Note: the PDK is modified. The flow below ran on ASAP7 with modified .lib files, in which the cells' delays, pin capacitances and power were randomly rescaled. The results are therefore not those of the original ASAP7. The other PDK files (.lef, .gds, wire RC) are unchanged.

--- src/rtl/branch_cond_unit_pkg.sv ---
`default_nettype none
// ============================================================================
// Package     : branch_cond_unit_pkg
// Description : Shared definitions for the branch condition unit.
//               - VeSPA Bxx condition-field encodings (COND_BRA .. COND_BMI)
//               - CCR bit indices; the ALU flag vector order is {C,Z,N,V},
//                 so C is the MSB and V the LSB.
//               - pack_flags(): builds a flag vector in that order.
// Revision    : 1.0  initial release
// ============================================================================
package branch_cond_unit_pkg;

  // CCR / ALU flag vector bit positions: {C,Z,N,V}
  localparam int CCR_C = 3;
  localparam int CCR_Z = 2;
  localparam int CCR_N = 1;
  localparam int CCR_V = 0;

  // Condition field encodings. Bit 3 inverts the sense of the test in
  // bits 2:0; x111 is reserved.
  localparam logic [3:0] COND_BRA = 4'b0000; // always
  localparam logic [3:0] COND_BNV = 4'b1000; // never
  localparam logic [3:0] COND_BCC = 4'b0001; // ~C
  localparam logic [3:0] COND_BCS = 4'b1001; // C
  localparam logic [3:0] COND_BVC = 4'b0010; // ~V
  localparam logic [3:0] COND_BVS = 4'b1010; // V
  localparam logic [3:0] COND_BEQ = 4'b0011; // Z
  localparam logic [3:0] COND_BNE = 4'b1011; // ~Z
  localparam logic [3:0] COND_BGE = 4'b0100; // ~(N^V)
  localparam logic [3:0] COND_BLT = 4'b1100; // N^V
  localparam logic [3:0] COND_BGT = 4'b0101; // ~(Z|(N^V))
  localparam logic [3:0] COND_BLE = 4'b1101; // Z|(N^V)
  localparam logic [3:0] COND_BPL = 4'b0110; // ~N
  localparam logic [3:0] COND_BMI = 4'b1110; // N

  // Build a flag vector in CCR order from individual ALU flags.
  function automatic logic [3:0] pack_flags(input logic c, input logic z,
                                            input logic n, input logic v);
    logic [3:0] f;
    f        = 4'b0000;
    f[CCR_C] = c;
    f[CCR_Z] = z;
    f[CCR_N] = n;
    f[CCR_V] = v;
    return f;
  endfunction

endpackage
`default_nettype wire

--- src/rtl/branch_cond_unit_cond_eval.sv ---
`default_nettype none
// ============================================================================
// Module      : cond_eval
// Description : Purely combinational VeSPA branch condition evaluator.
//               Evaluates a 4-bit condition field against a {C,Z,N,V} flag
//               vector. Reserved encodings (x111) report illegal and are
//               never taken.
// Ports       : cond    [3:0] in   condition field
//               flags   [3:0] in   {C,Z,N,V}
//               taken         out  condition true
//               illegal       out  reserved condition code
// Revision    : 1.0  initial release
// ============================================================================
module cond_eval
  import branch_cond_unit_pkg::*;
(
  input  logic [3:0] cond,
  input  logic [3:0] flags,
  output logic       taken,
  output logic       illegal
);

  logic w_c;
  logic w_z;
  logic w_n;
  logic w_v;
  logic w_lt;   // signed less-than: N xor V

  assign w_c  = flags[CCR_C];
  assign w_z  = flags[CCR_Z];
  assign w_n  = flags[CCR_N];
  assign w_v  = flags[CCR_V];
  assign w_lt = w_n ^ w_v;

  always_comb begin
    taken   = 1'b0;
    illegal = 1'b0;
    case (cond)
      COND_BRA: taken = 1'b1;
      COND_BNV: taken = 1'b0;
      COND_BCC: taken = ~w_c;
      COND_BCS: taken = w_c;
      COND_BVC: taken = ~w_v;
      COND_BVS: taken = w_v;
      COND_BEQ: taken = w_z;
      COND_BNE: taken = ~w_z;
      COND_BGE: taken = ~w_lt;
      COND_BLT: taken = w_lt;
      COND_BGT: taken = ~(w_z | w_lt);
      COND_BLE: taken = w_z | w_lt;
      COND_BPL: taken = ~w_n;
      COND_BMI: taken = w_n;
      default: begin
        // 0111 and 1111
        taken   = 1'b0;
        illegal = 1'b1;
      end
    endcase
  end

endmodule
`default_nettype wire

--- src/rtl/branch_cond_unit.sv ---
`default_nettype none
// ============================================================================
// Module      : branch_cond_unit
// Description : Execute-stage branch condition unit. Latches ALU flags into
//               the condition-code register (CCR), evaluates the Bxx
//               condition field against it, and computes the branch target
//               PC + sext(disp). The result is registered (latency 1) and
//               handed to fetch over a valid/ready handshake; single-entry
//               stage, one result per cycle when the consumer is ready.
// Config      : FLAG_BYPASS_EN - when defined, a request accepted in the
//               same cycle as flag_we is evaluated against the incoming
//               flag_* inputs instead of the registered CCR.
// Ports       : clk, reset (async, active-high)
//               flag_we, flag_c/z/n/v        ALU flag update
//               br_valid/br_ready, br_cond, br_pc, br_disp   request
//               flush                        kill held and incoming request
//               res_valid/res_ready, res_taken, res_target, res_illegal
//               ccr [3:0]                    {C,Z,N,V} readback
// Revision    : 1.0  initial release
// ============================================================================
module branch_cond_unit
  import branch_cond_unit_pkg::*;
#(
  parameter int ADDR_WIDTH = 32,
  parameter int DISP_WIDTH = 23
) (
  input  logic                  clk,
  input  logic                  reset,
  input  logic                  flag_we,
  input  logic                  flag_c,
  input  logic                  flag_z,
  input  logic                  flag_n,
  input  logic                  flag_v,
  input  logic                  br_valid,
  output logic                  br_ready,
  input  logic [3:0]            br_cond,
  input  logic [ADDR_WIDTH-1:0] br_pc,
  input  logic [DISP_WIDTH-1:0] br_disp,
  input  logic                  flush,
  output logic                  res_valid,
  input  logic                  res_ready,
  output logic                  res_taken,
  output logic [ADDR_WIDTH-1:0] res_target,
  output logic                  res_illegal,
  output logic [3:0]            ccr
);

  localparam int C_EXT_W = ADDR_WIDTH - DISP_WIDTH;

  logic [3:0]            r_ccr;
  logic                  r_res_valid;
  logic                  r_res_taken;
  logic                  r_res_illegal;
  logic [ADDR_WIDTH-1:0] r_res_target;

  logic [3:0]            w_alu_flags;
  logic [3:0]            w_eval_flags;
  logic                  w_taken;
  logic                  w_illegal;
  logic                  w_accept;
  logic [ADDR_WIDTH-1:0] w_disp_sext;
  logic [ADDR_WIDTH-1:0] w_target;

  assign w_alu_flags = pack_flags(flag_c, flag_z, flag_n, flag_v);

  // --------------------------------------------------------------------------
  // Condition-code register. Independent of flush and of the handshake.
  // --------------------------------------------------------------------------
  always_ff @(posedge clk or posedge reset) begin
    if (reset) begin
      r_ccr <= 4'b0000;
    end else if (flag_we) begin
      r_ccr <= w_alu_flags;
    end
  end

  // Flag source for evaluation. Without the bypass a flag update in the
  // accept cycle is only seen by later requests, so decode must stall one
  // instruction after a flag-setting ALU op.
`ifdef FLAG_BYPASS_EN
  assign w_eval_flags = flag_we ? w_alu_flags : r_ccr;
`else
  assign w_eval_flags = r_ccr;
`endif

  cond_eval u_cond_eval (
    .cond    (br_cond),
    .flags   (w_eval_flags),
    .taken   (w_taken),
    .illegal (w_illegal)
  );

  // Target adder: sign-extend displacement, carry out is discarded so the
  // sum wraps modulo 2^ADDR_WIDTH. Computed regardless of taken.
  assign w_disp_sext = {{C_EXT_W{br_disp[DISP_WIDTH-1]}}, br_disp};
  assign w_target    = br_pc + w_disp_sext;

  // --------------------------------------------------------------------------
  // Handshake. The slot is free when empty or being drained this cycle;
  // flush wins over an incoming request.
  // --------------------------------------------------------------------------
  assign br_ready = ~r_res_valid | res_ready;
  assign w_accept = br_valid & br_ready & ~flush;

  always_ff @(posedge clk or posedge reset) begin
    if (reset) begin
      r_res_valid   <= 1'b0;
      r_res_taken   <= 1'b0;
      r_res_illegal <= 1'b0;
      r_res_target  <= '0;
    end else if (flush) begin
      r_res_valid <= 1'b0;
    end else if (w_accept) begin
      r_res_valid   <= 1'b1;
      r_res_taken   <= w_taken;
      r_res_illegal <= w_illegal;
      r_res_target  <= w_target;
    end else if (res_ready) begin
      r_res_valid <= 1'b0;
    end
  end

  assign res_valid   = r_res_valid;
  assign res_taken   = r_res_taken;
  assign res_illegal = r_res_illegal;
  assign res_target  = r_res_target;
  assign ccr         = r_ccr;

endmodule
`default_nettype wire
--- config.mk ---
export PLATFORM = asap7
export DESIGN_NAME = branch_cond_unit
export DESIGN_NICKNAME = d
export VERILOG_FILES = /design/src/rtl/branch_cond_unit_pkg.sv /design/src/rtl/branch_cond_unit_cond_eval.sv /design/src/rtl/branch_cond_unit.sv
export SDC_FILE = /design/constraint.sdc
export NUM_CORES = 1
export LEC_CHECK = 0
export BUFFER_PORTS_ARGS = -buffer_cell BUFx4_ASAP7_75t_R
export CAP_MARGIN = 20
export CORE_UTILIZATION = 56
export CORNER = TC
export CTS_BUF_LIST = BUFx4_ASAP7_75t_R BUFx8_ASAP7_75t_R BUFx16f_ASAP7_75t_R
export DETAILED_ROUTE_END_ITERATION = 16
export GPL_ROUTABILITY_DRIVEN = 1
export PLACE_DENSITY = 0.83
export SLEW_MARGIN = 20
export SYNTH_ARGS = -nofsm -noshare
export SYNTH_HDL_FRONTEND = slang
export SYNTH_SLANG_ARGS = --single-unit
export TC_NLDM_LIB_FILES = /design/modified/asap7sc7p5t_AO_RVT_TT_nldm_211120.lib /design/modified/asap7sc7p5t_INVBUF_RVT_TT_nldm_220122.lib /design/modified/asap7sc7p5t_OA_RVT_TT_nldm_211120.lib /design/modified/asap7sc7p5t_SIMPLE_RVT_TT_nldm_211120.lib /design/modified/asap7sc7p5t_SEQ_RVT_TT_nldm_220123.lib
export TNS_END_PERCENT = 20
--- constraint.sdc ---
# times in ps, capacitances in fF
create_clock -name clk -period 560 [get_ports clk]
set_input_delay 112 -clock clk [delete_from_list [all_inputs] [get_ports clk]]
set_output_delay 112 -clock clk [all_outputs]
set_load 0.5 [all_outputs]
--- asap7_excerpts/config.mk ---
# Excerpt of asap7/config.mk
# The design's config.mk overrides what is set with ?=.
export DONT_USE_CELLS          = *x1p*_ASAP7* *xp*_ASAP7*
export DONT_USE_CELLS          += SDF* ICG*
export IO_PLACER_H             ?= M4
export IO_PLACER_V             ?= M5
export MIN_ROUTING_LAYER       ?= M2
export MIN_CLK_ROUTING_LAYER   ?= M4
export MAX_ROUTING_LAYER       ?= M7
--- asap7_excerpts/tech.lef ---
# Excerpt of asap7/lef/asap7_tech_1x_201209.lef
LAYER M2
  TYPE ROUTING ;
  DIRECTION HORIZONTAL ;
  WIDTH 0.018 ;
  PITCH 0.045 0.036 ;
END M2
LAYER M3
  TYPE ROUTING ;
  DIRECTION VERTICAL ;
  PITCH 0.036 ;
  WIDTH 0.018 ;
END M3
LAYER M4
  TYPE ROUTING ;
  DIRECTION HORIZONTAL ;
  PITCH 0.048 ;
  WIDTH 0.024 ;
END M4
LAYER M5
  TYPE ROUTING ;
  DIRECTION VERTICAL ;
  PITCH 0.048 ;
  WIDTH 0.024 ;
END M5
LAYER M6
  TYPE ROUTING ;
  DIRECTION HORIZONTAL ;
  PITCH 0.064 ;
  WIDTH 0.032 ;
END M6
LAYER M7
  TYPE ROUTING ;
  DIRECTION VERTICAL ;
  PITCH 0.064 ;
  WIDTH 0.032 ;
  TYPE ROUTING ;
  DIRECTION VERTICAL ;
END M7
# Excerpt of asap7/lef/asap7sc7p5t_28_R_1x_220121a.lef
SITE asap7sc7p5t
  CLASS CORE ;
  SIZE 0.054 BY 0.270 ;
END asap7sc7p5t
--- asap7_excerpts/setRC.tcl ---
# Excerpt of asap7/setRC.tcl
# Resistance in kohm and capacitance in fF, per um of wire. Final timing uses extracted values instead.
set_layer_rc -layer M2 -resistance 4.62311E-02 -capacitance 1.84542E-01
set_layer_rc -layer M3 -resistance 3.63251E-02 -capacitance 1.53955E-01
set_layer_rc -layer M4 -resistance 2.03083E-02 -capacitance 1.89434E-01
set_layer_rc -layer M5 -resistance 1.93005E-02 -capacitance 1.71593E-01
set_layer_rc -layer M6 -resistance 1.18619E-02 -capacitance 1.76146E-01
set_layer_rc -layer M7 -resistance 1.25311E-02 -capacitance 1.47030E-01
set_wire_rc -signal -resistance 3.23151E-02 -capacitance 1.73323E-01
set_wire_rc -clock -resistance 5.13971E-02 -capacitance 1.44549E-01
--- asap7_excerpts/modified/cells.lib ---
/* modified .lib: these are not the original PDK's values */
/* An excerpt, not the whole library; the values are the modified ones that the flow read. It holds,
   for a selection of cell families, the type with the most instances after synthesis (run 1). Some
   cells of the worst setup path after synthesis (run 1) are included. Delay tables are given for
   some arcs of that path, cut to the rows and columns near its slews and loads. Of an arc's
   conditions, only those that set its delay on the path are kept. The other tables are samples, cut
   to their first index points. All files have the units and conditions of the first. Other cells,
   attributes and tables are omitted. */
/* /design/modified/asap7sc7p5t_AO_RVT_TT_nldm_211120.lib (modified) */
library (asap7sc7p5t_AO_RVT_TT_nldm_211120) {
  delay_model : table_lookup;
  capacitive_load_unit (1,ff);
  leakage_power_unit : "1pW";
  time_unit : "1ps";
  voltage_unit : "1V";
  input_threshold_pct_fall : 50;
  input_threshold_pct_rise : 50;
  nom_voltage : 0.7;
  output_threshold_pct_fall : 50;
  output_threshold_pct_rise : 50;
  slew_lower_threshold_pct_fall : 10;
  slew_lower_threshold_pct_rise : 10;
  slew_upper_threshold_pct_fall : 90;
  slew_upper_threshold_pct_rise : 90;
  lu_table_template (delay_template_7x7_x1) {
    variable_1 : input_net_transition;
    variable_2 : total_output_net_capacitance;
  }
  cell (AO21x1_ASAP7_75t_R) {
    area : 0.08748;
    leakage_power () {
      value : 100.706;
    }
    pin (Y) {
      direction : output;
      function : "(A1 * A2) + (B)";
    }
    pin (A1) {
      direction : input;
      capacitance : 0.422579;
    }
    pin (A2) {
      direction : input;
      capacitance : 0.433215;
    }
    pin (B) {
      direction : input;
      capacitance : 0.43376;
    }
  }
  cell (AO32x1_ASAP7_75t_R) {
    area : 0.11664;
    pin (Y) {
      direction : output;
      function : "(A1 * A2 * A3) + (B1 * B2)";
      timing () {
        related_pin : "B1";
        timing_sense : positive_unate;
        timing_type : combinational;
        when : "(A1 * A2 * !A3 * B2)";
        cell_rise (delay_template_7x7_x1) {
          index_1 ("10, 20");
          index_2 ("0.72, 1.44");
          values ( \
            "26.8373, 31.1903", \
            "30.2421, 34.5576" \
          );
        }
      }
    }
    pin (A1) {
      direction : input;
      capacitance : 0.381823;
    }
    pin (A2) {
      direction : input;
      capacitance : 0.316823;
    }
    pin (A3) {
      direction : input;
      capacitance : 0.353649;
    }
    pin (B1) {
      direction : input;
      capacitance : 0.336719;
    }
    pin (B2) {
      direction : input;
      capacitance : 0.304861;
    }
  }
}
/* /design/modified/asap7sc7p5t_INVBUF_RVT_TT_nldm_220122.lib (modified) */
library (asap7sc7p5t_INVBUF_RVT_TT_nldm_211120) {
  lu_table_template (delay_template_7x7_x1) {
    variable_1 : input_net_transition;
    variable_2 : total_output_net_capacitance;
  }
  cell (BUFx2_ASAP7_75t_R) {
    area : 0.0729;
    leakage_power () {
      value : 139.155;
    }
    pin (Y) {
      direction : output;
      function : "A";
    }
    pin (A) {
      direction : input;
      capacitance : 0.432766;
    }
  }
  cell (BUFx6f_ASAP7_75t_R) {
    area : 0.1458;
    pin (Y) {
      direction : output;
      function : "A";
      timing () {
        related_pin : "A";
        timing_sense : positive_unate;
        timing_type : combinational;
        cell_fall (delay_template_7x7_x1) {
          index_1 ("20, 40, 80");
          index_2 ("2.88, 5.76");
          values ( \
            "26.5755, 29.3486", \
            "34.0921, 37.0029", \
            "44.4731, 47.6416" \
          );
        }
      }
    }
    pin (A) {
      direction : input;
      capacitance : 0.974325;
    }
  }
  cell (INVx1_ASAP7_75t_R) {
    area : 0.04374;
    leakage_power () {
      value : 67.5296;
    }
    pin (Y) {
      direction : output;
      function : "!A";
      timing () {
        related_pin : "A";
        timing_sense : negative_unate;
        timing_type : combinational;
        cell_rise (delay_template_7x7_x1) {
          index_1 ("20, 40");
          index_2 ("0.72, 1.44");
          values ( \
            "15.9986, 21.0707", \
            "21.6521, 28.5641" \
          );
        }
      }
    }
    pin (A) {
      direction : input;
      capacitance : 0.619928;
    }
  }
}
/* /design/modified/asap7sc7p5t_OA_RVT_TT_nldm_211120.lib (modified) */
library (asap7sc7p5t_OA_RVT_TT_nldm_211120) {
  lu_table_template (delay_template_7x7_x1) {
    variable_1 : input_net_transition;
    variable_2 : total_output_net_capacitance;
  }
  cell (OA21x2_ASAP7_75t_R) {
    area : 0.10206;
    leakage_power () {
      value : 264.955;
    }
    pin (Y) {
      direction : output;
      function : "(A1 * B) + (A2 * B)";
      timing () {
        related_pin : "B";
        timing_sense : positive_unate;
        timing_type : combinational;
        when : "(A1 * !A2)";
        cell_rise (delay_template_7x7_x1) {
          index_1 ("10, 20, 40, 80");
          index_2 ("1.44, 2.88");
          values ( \
            "41.9868, 48.7139", \
            "46.1753, 52.8916", \
            "53.6102, 60.4081", \
            "64.7686, 71.7516" \
          );
        }
      }
    }
    pin (A1) {
      direction : input;
      capacitance : 0.477028;
    }
    pin (A2) {
      direction : input;
      capacitance : 0.503006;
    }
    pin (B) {
      direction : input;
      capacitance : 0.492482;
    }
  }
}
/* /design/modified/asap7sc7p5t_SIMPLE_RVT_TT_nldm_211120.lib (modified) */
library (asap7sc7p5t_SIMPLE_RVT_TT_nldm_211120) {
  lu_table_template (delay_template_7x7_x1) {
    variable_1 : input_net_transition;
    variable_2 : total_output_net_capacitance;
  }
  power_lut_template (power_template_7x7_x1) {
    variable_1 : input_transition_time;
    variable_2 : total_output_net_capacitance;
  }
  cell (AND2x2_ASAP7_75t_R) {
    area : 0.08748;
    leakage_power () {
      value : 154.28;
    }
    pin (Y) {
      direction : output;
      function : "(A * B)";
      timing () {
        related_pin : "A";
        timing_sense : positive_unate;
        timing_type : combinational;
        cell_rise (delay_template_7x7_x1) {
          index_1 ("5, 10, 20");
          index_2 ("1.44, 2.88");
          values ( \
            "28.2551, 33.4653", \
            "30.0164, 35.2109", \
            "33.3732, 38.5587" \
          );
        }
      }
      internal_power () {
        related_pin : "B";
        rise_power (power_template_7x7_x1) {
          index_1 ("5, 10");
          index_2 ("1.44, 2.88");
          values ( \
            "0.140078, 0.146419", \
            "0.137372, 0.143644" \
          );
        }
      }
    }
    pin (A) {
      direction : input;
      capacitance : 0.381828;
    }
    pin (B) {
      direction : input;
      capacitance : 0.415794;
    }
  }
  cell (MAJx2_ASAP7_75t_R) {
    area : 0.13122;
    leakage_power () {
      value : 285.129;
    }
    pin (Y) {
      direction : output;
      function : "(A * B) + (A * C) + (B * C)";
      timing () {
        related_pin : "A";
        timing_sense : positive_unate;
        timing_type : combinational;
        cell_rise (delay_template_7x7_x1) {
          index_1 ("5, 10, 20");
          index_2 ("1.44, 2.88");
          values ( \
            "28.7846, 33.8923", \
            "30.744, 35.8416", \
            "35.0406, 40.1182" \
          );
        }
      }
    }
    pin (A) {
      direction : input;
      capacitance : 0.448213;
    }
    pin (B) {
      direction : input;
      capacitance : 0.845782;
    }
    pin (C) {
      direction : input;
      capacitance : 0.719257;
    }
  }
  cell (NAND2x1_ASAP7_75t_R) {
    area : 0.08748;
    leakage_power () {
      value : 74.8131;
    }
    pin (Y) {
      direction : output;
      function : "(!A) + (!B)";
      timing () {
        related_pin : "B";
        timing_sense : negative_unate;
        timing_type : combinational;
        cell_fall (delay_template_7x7_x1) {
          index_1 ("20, 40, 80");
          index_2 ("1.44, 2.88, 5.76");
          values ( \
            "19.7943, 26.796, 39.2383", \
            "25.5178, 34.9823, 49.4596", \
            "32.2957, 45.3308, 65.0072" \
          );
        }
      }
    }
    pin (A) {
      direction : input;
      capacitance : 0.871361;
    }
    pin (B) {
      direction : input;
      capacitance : 0.871491;
    }
  }
  cell (NOR2x1_ASAP7_75t_R) {
    area : 0.08748;
    leakage_power () {
      value : 106.682;
    }
    pin (Y) {
      direction : output;
      function : "(!A * !B)";
      timing () {
        related_pin : "A";
        timing_sense : negative_unate;
        timing_type : combinational;
        cell_rise (delay_template_7x7_x1) {
          index_1 ("5, 10");
          index_2 ("0.72, 1.44");
          values ( \
            "9.8759, 12.8614", \
            "11.4759, 14.4849" \
          );
        }
      }
    }
    pin (A) {
      direction : input;
      capacitance : 0.89121;
    }
    pin (B) {
      direction : input;
      capacitance : 0.90529;
    }
  }
  cell (OR4x1_ASAP7_75t_R) {
    area : 0.10206;
    leakage_power () {
      value : 143.011;
    }
    pin (Y) {
      direction : output;
      function : "(A) + (B) + (C) + (D)";
      timing () {
        related_pin : "D";
        timing_sense : positive_unate;
        timing_type : combinational;
        cell_fall (delay_template_7x7_x1) {
          index_1 ("20, 40");
          index_2 ("0.72, 1.44");
          values ( \
            "64.0694, 70.6775", \
            "69.5971, 76.186" \
          );
        }
      }
    }
    pin (A) {
      direction : input;
      capacitance : 0.602137;
    }
    pin (B) {
      direction : input;
      capacitance : 0.557374;
    }
    pin (C) {
      direction : input;
      capacitance : 0.553255;
    }
    pin (D) {
      direction : input;
      capacitance : 0.572904;
    }
  }
  cell (TIEHIx1_ASAP7_75t_R) {
    area : 0.04374;
    leakage_power () {
      value : 1.44677;
    }
    pin (H) {
      direction : output;
      function : "1";
    }
  }
  cell (XOR2x2_ASAP7_75t_R) {
    area : 0.16038;
    leakage_power () {
      value : 416.373;
    }
    pin (Y) {
      direction : output;
      function : "(A * !B) + (!A * B)";
      timing () {
        related_pin : "A";
        timing_sense : positive_unate;
        timing_type : combinational;
        when : "!B";
        cell_rise (delay_template_7x7_x1) {
          index_1 ("5, 10");
          index_2 ("1.44, 2.88");
          values ( \
            "32.0283, 37.4601", \
            "33.7055, 39.1337" \
          );
        }
      }
      internal_power () {
        related_pin : "B";
        when : "!A";
        rise_power (power_template_7x7_x1) {
          index_1 ("5, 10");
          index_2 ("1.44, 2.88, 5.76");
          values ( \
            "0.205981, 0.212423, 0.220658", \
            "0.203066, 0.209864, 0.218213" \
          );
        }
      }
    }
    pin (A) {
      direction : input;
      capacitance : 0.672211;
    }
    pin (B) {
      direction : input;
      capacitance : 0.709583;
    }
  }
}
/* /design/modified/asap7sc7p5t_SEQ_RVT_TT_nldm_220123.lib (modified) */
library (asap7sc7p5t_SEQ_RVT_TT_nldm_220123) {
  lu_table_template (delay_template_7x7) {
    variable_1 : input_net_transition;
    variable_2 : total_output_net_capacitance;
  }
  power_lut_template (passive_power_template_7x1) {
    variable_1 : input_transition_time;
  }
  cell (DFFASRHQNx1_ASAP7_75t_R) {
    area : 0.37908;
    leakage_power () {
      value : 484.772;
    }
    pin (QN) {
      direction : output;
      function : "IQN";
      timing () {
        related_pin : "CLK";
        timing_sense : non_unate;
        timing_type : rising_edge;
        cell_rise (delay_template_7x7) {
          index_1 ("5, 10, 20");
          index_2 ("0.72, 1.44, 2.88");
          values ( \
            "95.9048, 105.604, 121.553", \
            "99.13, 108.826, 124.786", \
            "105.405, 115.133, 131.076" \
          );
        }
      }
    }
    pin (CLK) {
      direction : input;
      capacitance : 0.361061;
      internal_power () {
        when : "(!D * !RESETN * !SETN * !QN)";
        rise_power (passive_power_template_7x1) {
          index_1 ("5, 10, 20");
          values ( \
            "0.272354, 0.26939, 0.264413" \
          );
        }
      }
    }
    pin (D) {
      direction : input;
      capacitance : 0.43811;
    }
    pin (RESETN) {
      direction : input;
      capacitance : 0.577036;
    }
    pin (SETN) {
      direction : input;
      capacitance : 0.841971;
    }
    ff (IQN,IQNN) {
      clear : "!SETN";
      clocked_on : "CLK";
      next_state : "!D";
      preset : "!RESETN";
    }
  }
}
# results with the modified .lib
* Word-level counts from Yosys, hierarchy flattened
Cells that the tools add are included.
** Word-level totals
- Register bits :: 39
- Bits in latches :: 0
- Bits in writable memories :: 0
- Memory bits (read-only) :: 0
- Input port bits :: 69
- Word-level logic and storage cells :: 41
- Memories kept :: 0
** Cells by class
- Add/subtract/negate cells :: 1
- Multiply operators :: 0
- Divide/modulo/power cells :: 0
- Magnitude comparators :: 0
- Equal/unequal tests :: 13
- Shift-type cells :: 0
- Multiplexer cells :: 5
- Bitwise operators :: 13
- Reduce and logical (&&, ||, !) cells :: 4
** Operator list (count)
- $add 32x32->32 :: 1
- $eq 4x4->1 const B :: 7
- $reduce_or 14->1 :: 1
- $pmux 1 s13 :: 1
- $eq 4x3->1 const B :: 3
- $eq 4x2->1 const B :: 2
- $not 1->1 :: 8
- $eq 4x1->1 const B :: 1
- $logic_not 4->1 :: 1
- $mux 1 :: 4
- $reduce_bool 3->1 :: 1
- $and 1x1->1 :: 2
- $or 1x1->1 :: 2
- $reduce_and 2->1 :: 1
- $xor 1x1->1 :: 1

* Longest topological paths before layout
Gate-level depths: netlist (run 1).
- Word-level depth :: 6
- Gate-level depth with buffers :: 10
- Gate-level depth less buffers :: 9

* Modules after synthesis
Synthesis (run 1) repeated with hierarchy kept, for this count alone.
** Unflattened totals
- Cell total of the unflattened synthesis :: 534
- Area, all modules :: 65.625 µm²
** By module, submodules not included
- branch_cond_unit :: times used 1, cells each 508, area an instance 62.869 µm²
- cond_eval :: times used 1, cells each 26, area an instance 2.756 µm²

* Worst setup path before layout (run 1)
No wires, ideal clock.
- Kind :: input -> register
- Start :: input br_pc[25]
- End :: register r_res_target[31], in the netlist res_target[31]
- Arrival time :: 479.4 ps
- Data required time :: 545.1 ps
- Path slack :: 65.7 ps
- Cell stages on the path :: 9
- Path buffers :: 2
- Cells stage by stage :: BUFx3 > OR4x1 > INVx1 > AO32x1 > OA21x2 > NAND2x1 > OR4x1 > OA211x2 > BUFx6f
** On the way
- Longest elaborated chain between the ends :: 1
** Ends and longest elaborated chain
- start: declaration :: RTL line branch_cond_unit.sv:37 : input logic [ADDR_WIDTH-1:0] br_pc,
- $add 32x32->32 :: RTL line branch_cond_unit.sv:96 : assign w_target = br_pc + w_disp_sext;
- end signal: assignment :: RTL line branch_cond_unit.sv:117 : r_res_target <= w_target;
- end: declaration :: RTL line branch_cond_unit.sv:54 : logic [ADDR_WIDTH-1:0] r_res_target;
Every way passes these cells.
A chain may end at the register's enable or synchronous reset.

* Worst setup path in the final report (run 1)
- Start :: input br_pc[0]
- End :: register r_res_target[30], in the netlist res_target[30]
The elaborated chain is that of the path after synthesis.

* The excerpt's cells in the synthesized netlist (run 1)
** Cells by type
- AND2x2 :: count 57, area of all instances 4.986 µm²
- INVx1 :: count 57, area of all instances 2.493 µm²
- AO21x1 :: count 52, area of all instances 4.549 µm²
- XOR2x2 :: count 44, area of all instances 7.057 µm²
- DFFASRHQNx1 :: count 39, area of all instances 14.784 µm²
- NAND2x1 :: count 31, area of all instances 2.712 µm²
- OA21x2 :: count 29, area of all instances 2.960 µm²
- BUFx2 :: count 16, area of all instances 1.166 µm²
- MAJx2 :: count 13, area of all instances 1.706 µm²
- OR4x1 :: count 11, area of all instances 1.123 µm²
- NOR2x1 :: count 10, area of all instances 0.875 µm²
- BUFx6f :: count 4, area of all instances 0.583 µm²
- AO32x1 :: count 3, area of all instances 0.350 µm²
- TIEHIx1 :: count 1, area of all instances 0.044 µm²
- types not in the excerpt (22) :: count 145, area of all instances 17.044 µm²
- all cells :: count 512, area of all instances 62.432 µm²

* Worst setup path after synthesis (run 1), arc by arc
No wires, ideal clock.
** Launch
- Kind :: input -> register
- Input arrival :: 112.0 ps
** Arcs
- BUFx3 :: pins A->Y, transitions fall->fall, slew at the input 0.0 ps, load capacitance 3.99 fF, arc delay 23.3 ps
- OR4x1 :: pins B->Y, transitions fall->fall, slew at the input 17.1 ps, load capacitance 1.55 fF, arc delay 67.2 ps
- INVx1 :: pins A->Y, transitions fall->rise, slew at the input 32.2 ps, load capacitance 0.34 fF, arc delay 16.2 ps
- AO32x1 :: pins B1->Y, transitions rise->rise, slew at the input 17.3 ps, load capacitance 1.43 fF, arc delay 33.6 ps
- OA21x2 :: pins B->Y, transitions rise->rise, slew at the input 21.7 ps, load capacitance 1.18 fF, arc delay 45.6 ps
- NAND2x1 :: pins B->Y, transitions rise->fall, slew at the input 20.5 ps, load capacitance 1.48 fF, arc delay 20.1 ps
- OR4x1 :: pins D->Y, transitions fall->fall, slew at the input 23.4 ps, load capacitance 0.34 fF, arc delay 61.5 ps
- OA211x2 :: pins C->Y, transitions fall->fall, slew at the input 18.5 ps, load capacitance 0.97 fF, arc delay 73.7 ps
- BUFx6f :: pins A->Y, transitions fall->fall, slew at the input 25.6 ps, load capacitance 0.44 fF, arc delay 26.3 ps
** At the end point
- Arrival time :: 479.4 ps
- Data required time :: 545.1 ps
- Path slack :: 65.7 ps

# results with the modified .lib
==> results of run 1 <==
==> synthesized netlist by cell type (3+ instances only) <==
cell	count
AND2x2	57
AND3x1	29
AND4x1	16
AND5x1	5
AO21x1	52
AO221x1	10
AO22x1	6
AO31x2	4
AO32x1	3
AOI21x1	10
AOI22x1	3
BUFx2	16
BUFx3	4
BUFx6f	4
DFFASRHQNx1	39
INVx1	57
MAJx2	13
NAND2x1	31
NAND3x1	4
NOR2x1	10
NOR3x1	4
OA211x2	9
OA21x2	29
OAI21x1	3
OR2x2	10
OR3x1	10
OR4x1	11
OR5x1	5
XNOR2x2	8
XOR2x2	44
==> power groups by stage <==
| stage | registers [mW] | clock network, mW | logic [mW] |
|---|---|---|---|
| 3_5_place_dp | 0.112 | 0 | 0.147 |
| 4_1_cts | 0.109 | 0.0361 | 0.148 |
| 3_3_place_gp | 0.111 | 0 | 0.146 |
| 2_1_floorplan | 0.110 | 0 | 0.106 |
| 5_1_grt | 0.110 | 0.0382 | 0.156 |
| 6_report | 0.109 | 0.0355 | 0.147 |
==> through the flow <==
stage          worst slack (ps)  total power, mW  hold WS [ps]  instances
2_1_floorplan             65.70           0.2157         95.79        550
3_3_place_gp              21.01           0.2570         99.72        715
3_5_place_dp              13.18           0.2592         99.38        715
4_1_cts                   103.8           0.2933         60.99        723
5_1_grt                   89.87           0.3043         59.57        723
6_report                  100.3           0.2923         59.09        723
==> cells in the final DEF, fill, tap and decap left out <==
cell type,netlist,final
NAND3x1,4,4
AND3x1,29,29
AO221x1,10,10
TIEHIx1,1,39
OAI21x1,3,3
MAJx2,13,13
XNOR2x2,8,8
INVx3,0,1
INVx2,0,3
INVx1,57,56
NOR3x1,4,4
AO32x1,3,3
BUFx3,4,5
AO222x2,1,1
OR4x1,11,11
AND2x2,57,57
AOI21x1,10,10
OR3x1,10,10
AO31x2,4,4
XOR2x2,44,44
AND4x2,1,1
AO22x1,6,6
AO21x1,52,52
DFFASRHQNx1,39,39
NAND2x1,31,31
OA31x2,1,1
AOI22x1,3,3
OR5x1,5,5
FAx1,1,1
AND5x1,5,5
BUFx4,0,113
AND4x1,16,16
AND2x4,1,1
NOR2x1,10,10
OA21x2,29,29
OR2x2,10,10
OA211x2,9,9
==> worst register-to-register path: stages, from the launching register on <==
cell and delay [ps]:
DFFASRHQNx1 124, NOR2x1 26, INVx1 18, AND3x1 74, BUFx3 68, AND2x2 51, OAI21x1 17, AND3x1 39
==> how the worst min path moves through the flow <==
stage,start,slack (ps),cells past startpoint,end
2_1_floorplan,res_taken,96,1,res_taken
3_3_place_gp,res_taken,100,1,res_taken
3_5_place_dp,res_taken,99,1,res_taken
4_1_cts,reset,61,2,res_taken
5_1_grt,reset,60,2,res_taken
6_report,reset,59,2,res_illegal
==> layout make-up <==
type | count | area, sq um
Clock buffer | 5 | 0.5103
Inverter | 57 | 2.508
Multi-Input combinational cell | 391 | 43.01
Tie cell | 39 | 1.706
Fill cell | 623 | 31.65
Timing Repair Buffer | 113 | 11.46
Sequential cell | 39 | 14.78
Clock inverter | 3 | 0.1895
Tap cell | 76 | 2.216
==> metal layers <==
layer / global-route usage (%) / part of all wire (%) / vias up
M1: - / - / 2009
M2: 24.54 / 36 / 2690
M3: 21.25 / 49 / 346
M4: 2.268 / 10 / 66
M5: 3.003 / 3.7 / 0
M6: 0 / 0 / 0
M7: 0 / 0 / -
==> registers in the layout, indices dropped and copies added (netlist names) <==
register	count
res_taken	1
ccr	4
res_target	32
res_valid	1
res_illegal	1
==> cells by family after synthesis <==
| family | count (synthesis) |
|---|---|
| AOI/OAI and AO/OA | 131 |
| and+or+nand+nor | 194 |
| xor gates and xnor gates | 52 |
| DFF | 39 |
| other | 1 |
| buffers and inverters | 81 |
| adders and majority gates | 14 |
==> impl_metrics.env, run 1 <==
export IMPL_skew_ps=1.866
export IMPL_crit_path_frequent_cell="AND4x1"
export IMPL_h_tree_depth=2
export IMPL_rrSetupSlack_ps=115
export IMPL_cp_buffers_inverters=2
export IMPL_setup_viol=0
export IMPL_fin_setup_tns_ps=0
export IMPL_die_h_um=12.56
export IMPL_combPwrFrac_pct=50.4
export IMPL_dr_pass1_iters=4
export IMPL_slowest_stage="OA211x2"
export IMPL_m3_length_um=669
export IMPL_overflow=0
export IMPL_synth_compound_area_share_pct=23.12
export IMPL_route_m4_wl_um=139
export IMPL_period_share_pct=82.08
export IMPL_synth_top_cell_area_share_pct=23.68
export IMPL_fin_nets=716
export IMPL_p_leak_nw=72.08
export IMPL_yosys_area_share_simple_pct=29.36
export IMPL_cts_hold_buffers_added=0
export IMPL_clock_root_buffer="BUFx4"
export IMPL_powerDensity_mw_per_mm2=3827
export IMPL_synth_top_cell_by_area="DFFASRHQNx1"
export IMPL_insertion_delay_ps=68
export IMPL_tritoncts="built"
export IMPL_post_synth_cell_area_avg_sq_um=0.1219
export IMPL_rsz0062_at_grt="no"
export IMPL_syn_inst=512
export IMPL_antennaDiodeCount=0
export IMPL_cp_max_fo=4
export IMPL_slew_headroom_pct=39.88
export IMPL_grt_max_degree=45
export IMPL_final_core_util_pct=70.70
export IMPL_critPathCapture="res_target[30]"
export IMPL_crit_required_ps=598
export IMPL_ys_seq_elements=39
export IMPL_max_cap_violations=0
export IMPL_die_width_um=12.56
export IMPL_critPathLaunch="br_pc[0]"
export IMPL_worstSetupEndpointType="flop"
export IMPL_slew_violations=0
export IMPL_r2r_end="res_target[24]"
export IMPL_grt_pass1_wl_um=2238
export IMPL_finalHoldViolCount=0
export IMPL_ys_top_cells_by_area="DFFASRHQNx1, XOR2x2, AND2x2"
export IMPL_synth_flop_cell="DFFASRHQNx1"
export IMPL_crit_arrival_ps=498
export IMPL_postLayoutCellArea_sq_um=76.38
export IMPL_clkPwrFrac_pct=12.2
export IMPL_pin_count=109
export IMPL_crit_type="primary input to flop"
export IMPL_gp_congestion=0.5828
export IMPL_power_switching_mw=0.09624
export IMPL_drc=0
export IMPL_worst_ir_drop_vdd_mv=2.669
export IMPL_startpoint_type="primary input"
export IMPL_cts_setup_buffers=0
export IMPL_seq_power_share_pct=37.4
export IMPL_cpPeakStageDelay_ps=62
export IMPL_coreArea_sq_um=108.0
export IMPL_start_util_pct=57.79
export IMPL_path_cells="BUFx4 -> AND2x2 -> FAx1 -> INVx1 -> AO221x1 -> AO32x1 -> AND4x1 -> OA211x2 -> NAND3x1 -> AND4x1"
export IMPL_cts_buffers=5
export IMPL_wl_per_cell_um=1.873
export IMPL_dp_hpwl_um=1145
export IMPL_postSynth_asyncResetShare_pct=100.0
export IMPL_syn_area_sq_um=62.43
export IMPL_drt_iter0_markers=128
export IMPL_ant_nets=0
export IMPL_ys_types=36
export IMPL_rows=38
export IMPL_drive_gt1_share_pct=46.37
export IMPL_area_delta_synth_final_pct=22.35
export IMPL_ys_warn_count=1
export IMPL_grt_pass1_vias=4838
export IMPL_vias=5111
export IMPL_cts_resized_gates=0
export IMPL_status="finished clean"
export IMPL_synth_seq_area_share_pct=23.68
export IMPL_worstSetupPathDepth=10
export IMPL_r2r_cells=7
export IMPL_cts_sinks=39
export IMPL_tightest_slew_ps=192.4
export IMPL_clk_pin_slew_ps=24
export IMPL_portBuffers=108
export IMPL_hp_class="primary input to asynchronous set/reset pin"
export IMPL_totalWireLength_um=1354
export IMPL_wl_m2_um=494
export IMPL_fin_crit_ps=459.7
export IMPL_synth_comb_area_leader="simple AND/OR/NAND/NOR gates"
export IMPL_grt_total_usage_pct=10.49
export IMPL_ctsLongestPathBuffers=2
export IMPL_p_int_mw=0.1960
export IMPL_synthAdderAreaFrac_pct=3.059
export IMPL_synth_xor_area_share_pct=13.36
export IMPL_dpl_instance_area_sq_um=75.68
export IMPL_via_per_inst=7.069
export IMPL_timing_rr_start="res_valid"
export IMPL_critical_path_top_delay_family="simple AND/OR/NAND/NOR gates"
export IMPL_switching_share_pct=32.92
export IMPL_max_freq_mhz=2175
export IMPL_dieArea_sq_um=157.7
Note: power is estimated with default switching activity, not from simulation.
==> run 2, diff against run 1 <==
CORE_UTILIZATION = 51   (was 56)
PLACE_DENSITY = 0.8   (was 0.83)
clock period = 380 ps   (was 560 ps; I/O delays follow)
# results with the modified .lib
==> run 2 against run 1 <==
  * The flow now finishes with violations (negative setup slack)
  * Worst setup slack got worse by 130 ps
  * Count of clock-buffer cells in the layout increased by 1
  * Non-clock buffer count increased by 135
  * Register-to-register slack got worse by 140 ps
  * Global-route usage increased by 0.36 points
  * Core utilization increased by 4.6 points
  * Clock power increased by 48%
  * Sequential share of layout area decreased by 2.8 points
  * Sequential power increased by 48%
  * Critical path depth decreased by 5
  * Total power increased by 59%
  * Die area increased by 8.2%
  * Critical path type is now flop to flop
  * Largest power group unchanged
  * Highest routed layer unchanged
==> impl_metrics.env, run 2 (same netlist as run 1, synthesis figures left out) <==
export IMPL_worstSetupEndpointType="flop"
export IMPL_seq_power_share_pct=34.6
export IMPL_start_util_pct=52.48
export IMPL_rrSetupSlack_ps=-26
export IMPL_grt_max_degree=40
export IMPL_pin_count=109
export IMPL_period_share_pct=106.8
export IMPL_die_width_um=13.06
export IMPL_fin_nets=851
export IMPL_violations="negative setup slack"
export IMPL_worst_hold_slack_ps=24.19
export IMPL_area_delta_synth_final_pct=43.41
export IMPL_p_int_mw=0.3151
export IMPL_skew_ps=3.476
export IMPL_crit_required_ps=437
export IMPL_tightest_slew_ps=186.5
export IMPL_setup_viol=25
export IMPL_gp_congestion=0.5964
export IMPL_grt_total_usage_pct=10.85
export IMPL_vias=5719
export IMPL_grt_pass1_vias=5558
export IMPL_dp_hpwl_um=1301
export IMPL_combPwrFrac_pct=54.1
export IMPL_dieArea_sq_um=170.7
export IMPL_slew_violations=0
export IMPL_grt_pass1_wl_um=2437
export IMPL_drive_gt1_share_pct=56.14
export IMPL_postLayoutCellArea_sq_um=89.54
export IMPL_cp_buffers_inverters=1
export IMPL_slowest_stage="DFFASRHQNx1"
export IMPL_h_tree_depth=2
export IMPL_crit_type="flop to flop"
export IMPL_cts_sinks=39
export IMPL_clk_pin_slew_ps=24
export IMPL_critical_path_top_delay_family="simple AND/OR/NAND/NOR gates"
export IMPL_slew_headroom_pct=41.72
export IMPL_drt_iter0_markers=152
export IMPL_via_per_inst=6.635
export IMPL_tritoncts="built"
export IMPL_fin_crit_ps=405.7
export IMPL_final_cell_mix="BUFx3, BUFx4, INVx1, AND2x2, AO21x1"
export IMPL_rsz0062_at_grt="yes"
export IMPL_portBuffers=108
export IMPL_totalWireLength_um=1503
export IMPL_max_freq_mhz=2465
export IMPL_max_cap_violations=0
export IMPL_die_h_um=13.06
export IMPL_power_switching_mw=0.1503
export IMPL_clock_root_buffer="BUFx4"
export IMPL_final_core_util_pct=75.26
export IMPL_largest_reg_flops=32
export IMPL_startpoint_type="flop"
export IMPL_ant_nets=0
export IMPL_wl_per_cell_um=1.744
export IMPL_cts_buffers=5
export IMPL_cts_hold_buffers_added=0
export IMPL_insertion_delay_ps=67
export IMPL_crit_arrival_ps=463
export IMPL_cp_max_fo=13
export IMPL_antennaDiodeCount=0
export IMPL_clkPwrFrac_pct=11.3
export IMPL_powerDensity_mw_per_mm2=5199
export IMPL_setup_slack_ps=-25.69
export IMPL_p_leak_nw=90.77
export IMPL_overflow=0
export IMPL_path_cells="NOR2x1 -> OR3x1 -> BUFx6f -> OR4x1 -> OA211x2"
export IMPL_status="finished, violations left"
export IMPL_hp_class="primary input to asynchronous set/reset pin"
export IMPL_ctsLongestPathBuffers=2
export IMPL_cpPeakStageDelay_ps=120
export IMPL_rows=40
export IMPL_dr_pass1_iters=4
export IMPL_finalHoldViolCount=0
export IMPL_switching_share_pct=32.29
export IMPL_coreArea_sq_um=119.0
export IMPL_drc=0
export IMPL_layout_commonest_cell="BUFx3"
export IMPL_dpl_instance_area_sq_um=87.61
export IMPL_worst_ir_drop_vdd_mv=4.471
## run 2: cell types whose count changed in the layout (fill, tap and decap cells not counted), sizes merged
| cell | before | now |
|---|---|---|
| BUF | 118 | 254 |
| INV | 60 | 59 |
## run 2: final timing paths
path / from / endpoint / cells after the start
max: res_valid / res_target[31] / 5
min: reset / res_illegal / 2
min in group clk: flush / res_valid / 3
max reg2reg: res_valid / res_target[31] / 5
max in group asynchronous: reset / res_target[13] / 2
min reg2reg: res_taken / res_taken / 1
## run 2: power by group through the flow
| stage | clock [mW] | combinational [mW] | sequential, mW |
|---|---|---|---|
| 2_1_floorplan | 0 | 0.157 | 0.162 |
| 3_3_place_gp | 0 | 0.244 | 0.164 |
| 3_5_place_dp | 0 | 0.248 | 0.164 |
| 4_1_cts | 0.0534 | 0.251 | 0.161 |
| 5_1_grt | 0.0564 | 0.265 | 0.163 |
| 6_report | 0.0526 | 0.252 | 0.161 |
## run 2: worst reg2reg max path, stage delays in order, from the launching register on
cell and delay [ps]:
DFFASRHQNx1 120, NOR2x1 26, OR3x1 67, BUFx6f 42
OR4x1 68, OA211x2 72
## run 2: stage by stage
| step | setup WS (ps) | cells | TNS [ps] | power (mW) |
|---|---|---|---|---|
| 2_1_floorplan | -65.51 | 550 | -1091 | 0.3183 |
| 3_3_place_gp | -107.3 | 846 | -1870 | 0.4078 |
| 4_1_cts | -19.93 | 860 | -222.2 | 0.4652 |
| 5_1_grt | -37.00 | 862 | -636.7 | 0.4839 |
| 3_5_place_dp | -108.0 | 846 | -1985 | 0.4123 |
| 6_report | -25.69 | 862 | -272.9 | 0.4655 |
## run 2: layout make-up
type	instances	area, sq um
clock inverter	2	0.1312
clock buffer	6	0.6124
fill	598	29.44
timing repair buffer	248	24.13
inverter	57	2.522
tie	39	1.706
sequential	39	14.78
tap	80	2.333
multi-input combinational	391	43.32
## run 2: per-layer routing
layer	part of all wire, %	up-vias	GRT usage (%)	routed length, um
M7	0	-	0	0
M4	11	68	2.643	171
M1	-	2279	-	-
M3	52	368	23.86	778
M5	3.5	0	2.582	53
M6	0	0	0	0
M2	33	3004	23.36	499
## run 2: timing repair
item                                   CTS  global route
setup buffers                            5             2
gates resized for setup                  9             4
setup endpoints to repair               28            29
gates cloned                             1             0
pin swaps                               14             4
endpoints found under the hold margin    0             0
==> run 3, diff against run 2 <==
==> constraint.sdc (replaced) <==
# times in ps, capacitances in fF
create_clock -name clk -period 380 [get_ports clk]
set_input_delay 76 -clock clk [delete_from_list [all_inputs] [get_ports clk]]
set_output_delay 76 -clock clk [all_outputs]
set_load 10 [all_outputs]
# results with the modified .lib
==> run 3 against run 2 <==
  * Clock skew decreased by 0.12 ps
  * Highest routed layer unchanged
  * Critical path depth unchanged
  * Routed wire length rose by 0.13%
  * First-iteration DRC count fell by 34%
  * Final area is 0.83% lower
  * Largest power group unchanged
  * Largest cell class unchanged
  * Sequential power about the same
  * The run still ends with negative setup slack unresolved
==> impl_metrics.env, run 3 (same netlist as run 1, synthesis figures left out) <==
export IMPL_slowest_stage="DFFASRHQNx1"
export IMPL_finalHoldViolCount=0
export IMPL_startpoint_type="flop"
export IMPL_wl_per_cell_um=1.762
export IMPL_fin_crit_ps=405.6
export IMPL_grt_total_usage_pct=10.93
export IMPL_fin_nets=843
export IMPL_p_leak_nw=89.51
export IMPL_cts_hold_buffers_added=0
export IMPL_insertion_delay_ps=69
export IMPL_gp_congestion=0.6188
export IMPL_r2r_end="res_target[27]"
export IMPL_detailedPlace_worstSlack_ps=-123.8
export IMPL_hp_class="primary input to asynchronous set/reset pin"
export IMPL_final_cell_mix="BUFx3, BUFx4, AND2x2, INVx1, AO21x1"
export IMPL_portBuffers=108
export IMPL_totalWireLength_um=1505
export IMPL_clk_pin_slew_ps=26
export IMPL_tritoncts="built"
export IMPL_status="finished, violations left"
export IMPL_finalPower_mw=0.5622
export IMPL_rsz0062_at_grt="yes"
export IMPL_grt_pass1_vias=5482
export IMPL_rrSetupSlack_ps=-26
export IMPL_area_delta_synth_final_pct=42.22
export IMPL_start_util_pct=52.48
export IMPL_timing_rr_start="res_valid"
export IMPL_drive_gt1_share_pct=55.81
export IMPL_coreArea_sq_um=119.0
export IMPL_wl_m2_um=524
export IMPL_setup_slack_ps=-25.65
export IMPL_drc=0
export IMPL_critical_path_top_delay_family="simple AND/OR/NAND/NOR gates"
export IMPL_vias=5747
export IMPL_skew_ps=3.355
export IMPL_max_freq_mhz=2465
export IMPL_cp_max_fo=3
export IMPL_max_cap_violations=0
export IMPL_r2r_cells=5
export IMPL_via_per_inst=6.730
export IMPL_die_h_um=13.06
export IMPL_layout_commonest_cell="BUFx3"
export IMPL_pin_count=109
export IMPL_cts_sinks=39
export IMPL_violations="negative setup slack"
export IMPL_dp_hpwl_um=1284
export IMPL_ant_nets=0
export IMPL_setup_viol=29
export IMPL_route_m4_wl_um=168
export IMPL_cpPeakStageDelay_ps=122
export IMPL_slew_headroom_pct=40.07
export IMPL_dr_pass1_iters=4
export IMPL_grt_pass1_wl_um=2439
export IMPL_cts_buffers=5
export IMPL_largest_reg_flops=32
export IMPL_crit_type="flop to flop"
export IMPL_dieArea_sq_um=170.7
export IMPL_worst_ir_drop_vdd_mv=5.592
export IMPL_grt_max_degree=40
export IMPL_worstSetupEndpointType="flop"
export IMPL_rows=40
export IMPL_tightest_slew_ps=191.8
export IMPL_critPathLaunch="res_valid"
export IMPL_die_width_um=13.06
export IMPL_m3_length_um=746
export IMPL_path_cells="NOR2x1 -> OR3x1 -> OR2x2 -> OR4x1 -> OA211x2"
export IMPL_antennaDiodeCount=0
export IMPL_drt_iter0_markers=101
export IMPL_fin_cells=854
export IMPL_cp_buffers_inverters=0
export IMPL_ctsLongestPathBuffers=2
export IMPL_period_share_pct=106.7
export IMPL_clock_root_buffer="BUFx4"
export IMPL_placed_cells=841
export IMPL_h_tree_depth=2
export IMPL_powerDensity_mw_per_mm2=6331
export IMPL_fin_setup_tns_ps=-411.4
export IMPL_slew_violations=0
export IMPL_crit_required_ps=438
export IMPL_overflow=0
export IMPL_crit_arrival_ps=464
[run 3: changes by cell type in the layout (fill, tap and decap cells not counted), sizes merged]
cell and delta:
BUF -8
[run 3: metal layers]
layer	up-vias	track usage (%)	share of wire (%)
M7	-	0	0
M6	0	0	0
M5	0	3.442	4.4
M4	72	2.405	11
M3	371	22.77	50
M2	3041	24.58	35
M1	2263	-	-
[run 3: worst max-delay path by stage]
stage | endpoint | slack [ps] | cells after the start
6_report | res_target[27] | -26 | 5
5_1_grt | res_target[27] | -31 | 5
4_1_cts | res_target[27] | -23 | 5
3_5_place_dp | res_target[30] | -124 | 10
3_3_place_gp | res_target[30] | -112 | 10
2_1_floorplan | res_target[27] | -67 | 9
[run 3: timing repair]
item / CTS / global route
resized for setup: 10 / 0
pin swaps: 20 / 6
setup endpoints to repair: 29 / 29
setup buffers: 4 / 1
[run 3: through the flow]
step / hold slack (ps) / area (sq um) / util, %
floorplan: 92.23 / 64.56 / -
global placement: 99.26 / 86.93 / 73.06
detailed placement: 101.1 / 86.93 / 73.06
CTS: 25.10 / 88.70 / 74.56
global route: 26.36 / 88.79 / 74.63
finish: 22.84 / 88.79 / 74.63
[run 3: layout make-up]
class	count	area (sq um)
Tie cell	39	1.706
Sequential cell	39	14.78
Clock buffer	6	0.6853
Timing Repair Buffer	240	23.24
Multi-Input combinational cell	391	43.39
Clock inverter	2	0.1166
Fill cell	601	30.18
Tap cell	80	2.333
Inverter	57	2.537
[run 3: report_power, final]
part / switching (mW) / internal, mW / total, mW
sequential: 0.0163 / 0.145 / 0.161
combinational: 0.194 / 0.150 / 0.344
clock: 0.0353 / 0.0217 / 0.0571
total: 0.245 / 0.317 / 0.562
